==> src/rtl/fifo_drain_pkg.sv <==
// Shared types and constants for the async-FIFO read-side drain sequencer.
package fifo_drain_pkg;

    typedef enum logic [2:0] {
        ST_IDLE      = 3'd0,
        ST_FETCH     = 3'd1,
        ST_STROBE    = 3'd2,
        ST_WAIT_BUSY = 3'd3,
        ST_WAIT_DONE = 3'd4,
        ST_GAP       = 3'd5
    } drain_state_e;

    localparam int NUM_STATES     = 6;
    localparam int ACK_TO_DEFAULT = 16;

    // The shared timer must hold both the ACK timeout and the largest gap value.
    function automatic int timer_width(input int ack_to, input int gap_width);
        int w;
        w = $clog2(ack_to + 1);
        return (w > gap_width) ? w : gap_width;
    endfunction

endpackage

==> src/rtl/fifo_drain_timer.sv <==
// Loadable down counter; saturates at zero, load takes priority over decrement.
module fifo_drain_timer #(
    parameter int WIDTH = 8
) (
    input  logic             clk,
    input  logic             rst_n,
    input  logic             load,
    input  logic [WIDTH-1:0] load_val,
    input  logic             dec,
    output logic             zero,
    output logic             last
);

    logic [WIDTH-1:0] cnt_q;
    logic [WIDTH-1:0] cnt_d;

    always_comb begin
        cnt_d = cnt_q;
        if (load) begin
            cnt_d = load_val;
        end else if (dec && (cnt_q != '0)) begin
            cnt_d = cnt_q - WIDTH'(1);
        end
    end

    always_ff @(posedge clk or negedge rst_n) begin
        if (!rst_n) begin
            cnt_q <= '0;
        end else begin
            cnt_q <= cnt_d;
        end
    end

    assign zero = (cnt_q == '0);
    assign last = (cnt_q == WIDTH'(1));

endmodule

==> src/rtl/fifo_drain_ctrl.sv <==
// Read-domain drain sequencer: pops the async FIFO one word at a time and hands
// each word to a serial consumer over a strobe/busy handshake with retry and gap.
module fifo_drain_ctrl
    import fifo_drain_pkg::*;
#(
    parameter int DATA_WIDTH = 8,
    parameter int GAP_WIDTH  = 8,
    parameter int ACK_TO     = ACK_TO_DEFAULT,
    parameter int CNT_WIDTH  = 16
) (
    input  logic                  CLK,
    input  logic                  RST,
    input  logic                  EN,
    input  logic [GAP_WIDTH-1:0]  GAP_CFG,
    input  logic                  EMPTY,
    input  logic [DATA_WIDTH-1:0] RD_DATA,
    output logic                  R_INC,
    output logic [DATA_WIDTH-1:0] TX_DATA,
    output logic                  TX_VALID,
    input  logic                  TX_BUSY,
    output logic [CNT_WIDTH-1:0]  WORD_CNT,
    output logic                  RETRY_ERR
);

    localparam int               TMR_W    = timer_width(ACK_TO, GAP_WIDTH);
    localparam logic [TMR_W-1:0] ACK_LOAD = TMR_W'(ACK_TO);

    drain_state_e          state_q, state_d;
    logic                  r_inc_q, r_inc_d;
    logic                  tx_valid_q, tx_valid_d;
    logic [DATA_WIDTH-1:0] tx_data_q, tx_data_d;
    logic [CNT_WIDTH-1:0]  word_cnt_q, word_cnt_d;
    logic                  retry_err_q, retry_err_d;

    logic                  tmr_load;
    logic [TMR_W-1:0]      tmr_val;
    logic                  tmr_dec;
    logic                  tmr_zero;
    logic                  tmr_last;

    // The ACK timeout and the inter-word gap never overlap, so one timer serves both.
    fifo_drain_timer #(
        .WIDTH (TMR_W)
    ) u_timer (
        .clk      (CLK),
        .rst_n    (RST),
        .load     (tmr_load),
        .load_val (tmr_val),
        .dec      (tmr_dec),
        .zero     (tmr_zero),
        .last     (tmr_last)
    );

    always_comb begin
        state_d     = state_q;
        tx_data_d   = tx_data_q;
        word_cnt_d  = word_cnt_q;
        retry_err_d = retry_err_q;
        tmr_load    = 1'b0;
        tmr_val     = '0;
        tmr_dec     = 1'b0;

        case (state_q)
            ST_IDLE: begin
                if (EN && !EMPTY) begin
                    state_d = ST_FETCH;
                end
            end
            ST_FETCH: begin
                // RD_DATA still shows the popped word until this edge advances the pointer.
                tx_data_d = RD_DATA;
                state_d   = ST_STROBE;
            end
            ST_STROBE: begin
                tmr_load = 1'b1;
                tmr_val  = ACK_LOAD;
                state_d  = ST_WAIT_BUSY;
            end
            ST_WAIT_BUSY: begin
                if (TX_BUSY) begin
                    state_d = ST_WAIT_DONE;
                end else begin
                    tmr_dec = 1'b1;
                    if (tmr_last || tmr_zero) begin
                        retry_err_d = 1'b1;
                        state_d     = ST_STROBE;
                    end
                end
            end
            ST_WAIT_DONE: begin
                if (!TX_BUSY) begin
                    word_cnt_d = word_cnt_q + CNT_WIDTH'(1);
                    if (GAP_CFG == '0) begin
                        state_d = ST_IDLE;
                    end else begin
                        tmr_load = 1'b1;
                        tmr_val  = TMR_W'(GAP_CFG);
                        state_d  = ST_GAP;
                    end
                end
            end
            ST_GAP: begin
                tmr_dec = 1'b1;
                if (tmr_last || tmr_zero) begin
                    state_d = ST_IDLE;
                end
            end
            default: begin
                state_d = ST_IDLE;
            end
        endcase

        r_inc_d    = (state_d == ST_FETCH);
        tx_valid_d = (state_d == ST_STROBE);
    end

    always_ff @(posedge CLK or negedge RST) begin
        if (!RST) begin
            state_q     <= ST_IDLE;
            r_inc_q     <= 1'b0;
            tx_valid_q  <= 1'b0;
            tx_data_q   <= '0;
            word_cnt_q  <= '0;
            retry_err_q <= 1'b0;
        end else begin
            state_q     <= state_d;
            r_inc_q     <= r_inc_d;
            tx_valid_q  <= tx_valid_d;
            tx_data_q   <= tx_data_d;
            word_cnt_q  <= word_cnt_d;
            retry_err_q <= retry_err_d;
        end
    end

    assign R_INC     = r_inc_q;
    assign TX_VALID  = tx_valid_q;
    assign TX_DATA   = tx_data_q;
    assign WORD_CNT  = word_cnt_q;
    assign RETRY_ERR = retry_err_q;

endmodule
==> config.mk <==
export PLATFORM = asap7
export DESIGN_NAME = fifo_drain_ctrl
export DESIGN_NICKNAME = d
export VERILOG_FILES = /design/src/rtl/fifo_drain_pkg.sv /design/src/rtl/fifo_drain_timer.sv /design/src/rtl/fifo_drain_ctrl.sv
export SDC_FILE = /design/constraint.sdc
export NUM_CORES = 1
export LEC_CHECK = 0
export ABC_AREA = 1
export BUFFER_PORTS_ARGS = -buffer_cell BUFx2_ASAP7_75t_R
export CAP_MARGIN = 20
export CORE_UTILIZATION = 57
export CORNER = TC
export CTS_CLUSTER_DIAMETER = 40
export DETAILED_ROUTE_END_ITERATION = 8
export PLACE_DENSITY = 0.92
export SKIP_CTS_REPAIR_TIMING = 1
export SKIP_LAST_GASP = 1
export SYNTH_ARGS = -nofsm -noshare
export SYNTH_HDL_FRONTEND = slang
export SYNTH_SLANG_ARGS = --single-unit
==> constraint.sdc <==
# times in ps, capacitances in fF
create_clock -name CLK -period 396 [get_ports CLK]
set_clock_uncertainty 20 [all_clocks]
set_input_delay 39.6 -clock CLK [delete_from_list [all_inputs] [get_ports CLK]]
set_output_delay 39.6 -clock CLK [all_outputs]
set_load 2 [all_outputs]
==> metrics.md, run 1 <==
| Metric | Value |
|---|---|
| Worst EP arrival | 334 ps |
| Pwr/cell area | 12900 nW/um^2 |
| DR WL/cell | 1.45 um |
| Reg clk slew, reported paths | 33 ps |
| Seq/Total Area, Yosys | 41.5% |
| Inserted Clock Buffers | 5 |
| DR DRC count | 0 |
| Final period utilization | 80.5% |
| Fmax | 3.14 GHz |
| Die H | 9.80 um |
| H-tree depth | 2 |
| Vias in the first global route | 2258 |
| Worst Tran Pin Value | 165 ps |
| Worst VDD drop | 0.00293 V |
| Worst path required time | 411 ps |
| R2R setup slack | 77 ps |
| Grt total ovfl | 0 |
| Minimum clock period | 319 ps |
| Pins over their slew limit | 0 |
| Most frequent cells in the layout | BUFx2 (73), INVx1 (45), DFFASRHQNx1 (38), TIEHIx1 (38), NOR2x1 (37) |
| Hold depth | 4 |
| Worst setup SP type | flip-flop |
| Mapped Area | 34.7 um^2 |
| Class of the worst hold path | input port to flip-flop |
| Yosys warns | 1 |
| Pleak | 30.3 nW |
| Final hold slack | 2.02 ps |
| Setup TNS | 0 ps |
| Final GP Congestion | 0.519 |
| Hold endpoint | u_timer.cnt_q[7] |
| IO Count | 48 |
| Routed wl M4 | 43 um |
| M2 Wirelength | 203 um |
| GRT Resource Usage Total | 7.78% |
| Buffers on Ports | 47 |
| M3 WL | 325 um |
| RSZ-0062 raised after global routing | false |
| Cells after Synth | 252 |
| Site Rows | 28 |
| Die Area | 96.0 um^2 |
| Slew headroom | 48.5% |
| Critical path capture point type | flip-flop |
| Share of layout cells above drive strength 1 | 32.3% |
| Synth cell types | 25 |
| Area growth syn-to-layout | 24.9% |
| Capturing point of the worst reg2reg path | u_timer.cnt_q[4] |
| Worst-case reg-to-reg path depth | 9 |
| Starting Density | 59.4% |
| Reg-to-reg startpoint | state_q[1] |
| CORE AREA | 58.4 um^2 |
| Most common cell after layout, fill and taps aside | BUFx2 |
| CTS tree | built |
| Final Hold Fails | 0 |
| DP HPWL | 462 um |
| Via/cell ratio | 5.72 |
| Status | finished, final reports clean |
| Antenna Violating Nets Remaining | 0 |
| Max-cap violations | 0 |
| Crit path kind | flip-flop to flip-flop |
| Total routed wirelength | 605 um |
| Synthesized flop and latch total | 38 |
| Final setup violation count | 0 |
| Clock sinks | 38 |
| First-pass DRT Iterations | 3 |
| CP Max Fanout | 8 |
| Root buf cell | BUFx2 |
| Nets@finish | 382 |
| Longest Clk Path Bufs | 2 |
| Largest net degree at the start of global routing | 39 |
| DR iter-0 viols | 43 |
| Synth Area per Inst | 0.138 um^2 |
| Hold_sp | GAP_CFG[7] |
| Routed vias | 2393 |
| Die span in x | 9.80 um |
| Ant. Diodes | 0 |
| Clock insertion delay at the later pin of the skew report | 52 ps |
| First-pass GRT wire length | 972 um |
## sequential cells by signal (all words and copies together) (netlist names)
register,flops
TX_DATA,8
RETRY_ERR,1
R_INC,1
state_q,3
u_timer.cnt_q,8
TX_VALID,1
WORD_CNT,16
## worst max-delay path, stage by stage (launching register included)
cell and delay, ps:
DFFASRHQNx1 84, INVx4 16, NOR2x2 17, NAND2x2 17, NOR2x2 27, AOI21x1 30
BUFx3 37, NAND2x1 19, OAI21x1 21, NAND2x2 12
## how the worst max path moves through the flow
| stage | start | to | slack (ps) | cells after the start |
|---|---|---|---|---|
| CTS | state_q[1] | u_timer.cnt_q[4] | 79 | 9 |
| global route | state_q[1] | u_timer.cnt_q[4] | 63 | 9 |
| floorplan | state_q[1] | u_timer.cnt_q[4] | 107 | 9 |
| detailed placement | u_timer.cnt_q[0] | u_timer.cnt_q[3] | 82 | 6 |
| finish | state_q[1] | u_timer.cnt_q[4] | 77 | 9 |
| global placement | u_timer.cnt_q[0] | u_timer.cnt_q[5] | 90 | 6 |
## kinds of logic (layout without fill, tap and decap cells)
group / after synthesis / in the layout / share of synthesized area (%)
AND/OR/NAND/NOR: 108 / 108 / 31.3
buffers and inverters: 51 / 124 / 7.61
flip-flops: 38 / 38 / 41.5
AO/OA/AOI/OAI: 37 / 37 / 11.5
XOR/XNOR: 17 / 17 / 7.86
other: 1 / 38 / 0.126
## Yosys cell counts
cell	n	area, um^2
INVx1	45	1.97
DFFASRHQNx1	38	14.4
NOR2x1	37	3.24
NAND2x1	28	2.45
XOR2x2	17	2.73
OAI21x1	13	1.52
AO21x1	10	0.875
AND2x2	9	0.787
AOI21x1	9	1.05
NAND3x1	9	1.44
AND3x1	6	0.525
NOR3x1	5	0.802
OR3x1	5	0.437
OA21x2	4	0.408
BUFx6f	3	0.437
NAND2x2	3	0.437
BUFx2	2	0.146
NOR2x2	2	0.292
AND2x4	1	0.146
AND4x1	1	0.102
AND4x2	1	0.117
INVx4	1	0.0875
OAI22x1	1	0.146
OR2x2	1	0.0875
TIEHIx1	1	0.0437
## per-stage QoR
step                      cell area [um^2]  cells  utilization, %  worst slack (ps)  power (mW)
after floorplan                       36.3    289               -               107       0.439
after global placement                41.0    390            70.3              90.1       0.480
after detailed placement              41.0    390            70.3              82.5       0.485
after CTS                             41.8    398            71.7              78.8       0.554
after global routing                  43.3    418            74.2              62.9       0.578
final                                 43.3    418            74.2              77.2       0.557
## layer usage
| metal | global-route usage [%] | up-vias | share of wire, % |
|---|---|---|---|
| M4 | 2.09 | 35 | 7.1 |
| M1 | - | 950 | - |
| M6 | 0 | 0 | 0 |
| M5 | 3.49 | 0 | 5.3 |
| M2 | 15.5 | 1289 | 34 |
| M7 | 0 | - | 0 |
| M3 | 16.7 | 119 | 54 |
## power breakdown
| part | leakage (nW) | switching, mW | total [mW] | internal [mW] |
|---|---|---|---|---|
| clock | 0.955 | 0.0357 | 0.0700 | 0.0343 |
| sequential | 6.28 | 0.0382 | 0.186 | 0.148 |
| combinational | 23.1 | 0.163 | 0.301 | 0.138 |
| total | 30.3 | 0.237 | 0.557 | 0.320 |
## area by class of cell
cell class / count / area [um^2]
multi-input cells: 162 / 17.6
fillers: 299 / 15.1
flip-flops and latches: 38 / 14.4
repair buffers: 70 / 5.15
inverters: 46 / 2.06
tie cells: 38 / 1.66
well taps: 56 / 1.63
clock buffers: 8 / 0.816
No activity file was read; power rests on OpenSTA's default activity.
==> run 2, diff against run 1 <==
clock period = 300 ps   (was 396 ps; I/O delays follow)
==> run 2 against run 1 <==
  * The flow now finishes with violations (negative hold slack)
  * Critical path depth is 3 lower
  * Total power is 39% higher
  * Clock-buffer cell count is 1 lower
  * Clock power is 38% higher
  * Sequential power is 30% higher
  * Sequential share of layout area is 1.5 points lower
  * Die area stayed put
  * Maximum frequency is 8.3% higher
  * Non-clock buffer count is 25 higher
  * Critical path type unchanged
==> metrics.md, run 2 (synthesis results as in run 1) <==
| Metric | Value |
|---|---|
| Status | complete, but fails checks (was finished, final reports clean) |
| Failing checks | negative hold slack |
| CORE AREA | 58.4 um^2 (unchanged) |
| Crit path from | state_q[0] (was state_q[1]) |
| DR iter-0 viols | 22 (was 43) |
| Minimum clock period | 294 ps (was 319 ps) |
| Site Rows | 28 (unchanged) |
| Clock insertion delay at the later pin of the skew report | 55 ps (was 52 ps) |
| Total routed wirelength | 656 um (was 605 um) |
| Fmax | 3.40 GHz (was 3.14 GHz) |
| Tot Pwr | 0.774 mW (was 0.557 mW) |
| Final WS setup | 5.59 ps (was 77.2 ps) |
| Max-cap violations | 0 (unchanged) |
| Pleak | 32.8 nW (was 30.3 nW) |
| First-pass GRT wire length | 1.00 mm (was 972 um) |
| IO Count | 48 (unchanged) |
| R2R setup slack | 6 ps (was 77 ps) |
| Fillers | 270 (was 299) |
| Most frequent cells in the layout | BUFx2 (89), INVx1 (45), DFFASRHQNx1 (38), TIEHIx1 (38), NOR2x1 (37) (was BUFx2 (73), INVx1 (45), DFFASRHQNx1 (38), TIEHIx1 (38), NOR2x1 (37)) |
| Antenna Violating Nets Remaining | 0 (unchanged) |
| CP Max Fanout | 6 (was 8) |
| Largest net degree at the start of global routing | 39 (unchanged) |
| Root buf cell | BUFx2 (unchanged) |
| Worst setup SP type | flip-flop (unchanged) |
| Vias in the first global route | 2280 (was 2258) |
| Longest Clk Path Bufs | 2 (unchanged) |
| First-pass DRT Iterations | 3 (unchanged) |
| Class of the worst hold path | input port to async pin (was input port to flip-flop) |
| Reg clk slew, reported paths | 37 ps (was 33 ps) |
| RSZ-0062 raised after global routing | true (was false) |
| Capturing point of the worst reg2reg path | u_timer.cnt_q[2] (was u_timer.cnt_q[4]) |
| Final hold slack | -1.31 ps (was 2.02 ps) |
| Ant. Diodes | 0 (unchanged) |
| Buffers on Ports | 47 (unchanged) |
| Via/cell ratio | 5.69 (was 5.72) |
| Die span in x | 9.80 um (unchanged) |
| CTS tree | built (unchanged) |
| Inserted Clock Buffers | 5 (unchanged) |
| Critical path capture point type | flip-flop (unchanged) |
| Starting Density | 59.4% (unchanged) |
| Routed vias | 2522 (was 2393) |
| Worst VDD drop | 0.00450 V (was 0.00293 V) |
| Worst Tran Pin Value | 130 ps (was 165 ps) |
| Final setup violation count | 0 (unchanged) |
| Worst-case reg-to-reg path depth | 6 (was 9) |
| Nets@finish | 407 (was 382) |
| Grt total ovfl | 0 (unchanged) |
| Most common cell after layout, fill and taps aside | BUFx2 (unchanged) |
| Pwr/cell area | 17100 nW/um^2 (was 12900 nW/um^2) |
| Crit path largest cell delay | 94 ps (was 84 ps) |
| Max reg flops | 16 (unchanged) |
| Pre-CTS setup slack | 6.25 ps (was 82.5 ps) |
| Area growth syn-to-layout | 30.9% (was 24.9%) |
| Most frequent CP cell | OAI21x1 |
| Crit-path slowest cell | DFFASRHQNx1 (unchanged) |
| CP Capture Point | u_timer.cnt_q[2] (was u_timer.cnt_q[4]) |
| Worst path required time | 331 ps (was 411 ps) |
| Slew headroom | 59.5% (was 48.5%) |
| Reg-to-reg startpoint | state_q[0] (was state_q[1]) |
| Clock sinks | 38 (unchanged) |
| Worst EP arrival | 325 ps (was 334 ps) |
| Util after Layout | 77.7% (was 74.2%) |
| Critical-path cell list | INVx1 -> AND4x2 -> OAI21x1 -> BUFx3 -> NAND3x1 -> OAI21x1 (was INVx4 -> NOR2x2 -> NAND2x2 -> NOR2x2 -> AOI21x1 -> BUFx3 -> NAND2x1 -> OAI21x1 -> NAND2x2) |
| Crit path kind | flip-flop to flip-flop (unchanged) |
| H-tree depth | 2 (unchanged) |
| Final Hold Fails | 2 (was 0) |
| Die H | 9.80 um (unchanged) |
| GRT Resource Usage Total | 7.93% (was 7.78%) |
| DR WL/cell | 1.48 um (was 1.45 um) |
| Final GP Congestion | 0.508 (was 0.519) |
| DR DRC count | 0 (unchanged) |
| Die Area | 96.0 um^2 (unchanged) |
| DP HPWL | 469 um (was 462 um) |
| Pins over their slew limit | 0 (unchanged) |
| Share of layout cells above drive strength 1 | 37.0% (was 32.3%) |
| Final period utilization | 98.1% (was 80.5%) |
-- run 2: cell types whose count changed in the layout (fill, tap and decap cells not counted) --
cell / previous run / this run
BUFx2: 73 / 89
NAND3x2: 0 / 1
BUFx3: 3 / 11
INVx4: 1 / 2
NAND3x1: 9 / 8
-- run 2: critical path: cells and delay by family, from the launching register on --
family	cells	cell delay, ps
flip-flops	1	94
AND/OR/NAND/NOR	2	69
buffers and inverters	2	64
AO/OA/AOI/OAI	2	41
-- run 2: power by group --
group          internal [mW]  switching [mW]
Combinational          0.206           0.231
Sequential             0.195          0.0453
Clock                 0.0436          0.0531
Total                  0.445           0.329
-- run 2: metrics by stage --
step | instance area (um^2) | cells | TNS, ps
floorplan | 36.3 | 289 | 0
global placement | 41.6 | 396 | 0
detailed placement | 41.6 | 396 | 0
CTS | 42.4 | 404 | 0
global route | 45.4 | 443 | -9.02
finish | 45.4 | 443 | 0
-- run 2: worst min path at each step --
| stage | startpoint | endpoint |
|---|---|---|
| 2_1_floorplan | RST | RETRY_ERR |
| 3_3_place_gp | RD_DATA[0] | TX_DATA[0] |
| 5_1_grt | RD_DATA[4] | TX_DATA[4] |
| 3_5_place_dp | RD_DATA[1] | TX_DATA[1] |
| 4_1_cts | RD_DATA[1] | TX_DATA[1] |
| 6_report | RST | WORD_CNT[9] |
-- run 2: routing by layer --
layer  wire (um)  GRT usage [%]  up-vias
M1             -              -      999
M2           238           16.9     1355
M3           343           16.3      132
M4            46           2.39       36
M5            27           3.19        0
M6             0              0        0
M7             0              0        -
-- run 2: cell type report --
type                    instances  area, um^2  area share (%)
multi-input cells             162        17.7            39.0
flip-flops and latches         38        14.4            31.7
repair buffers                 95        7.09            15.6
inverters                      46        2.06            4.53
tie cells                      38        1.66            3.66
well taps                      56        1.63            3.60
clock buffers                   7       0.744            1.64
clock inverters                 1      0.0875           0.193
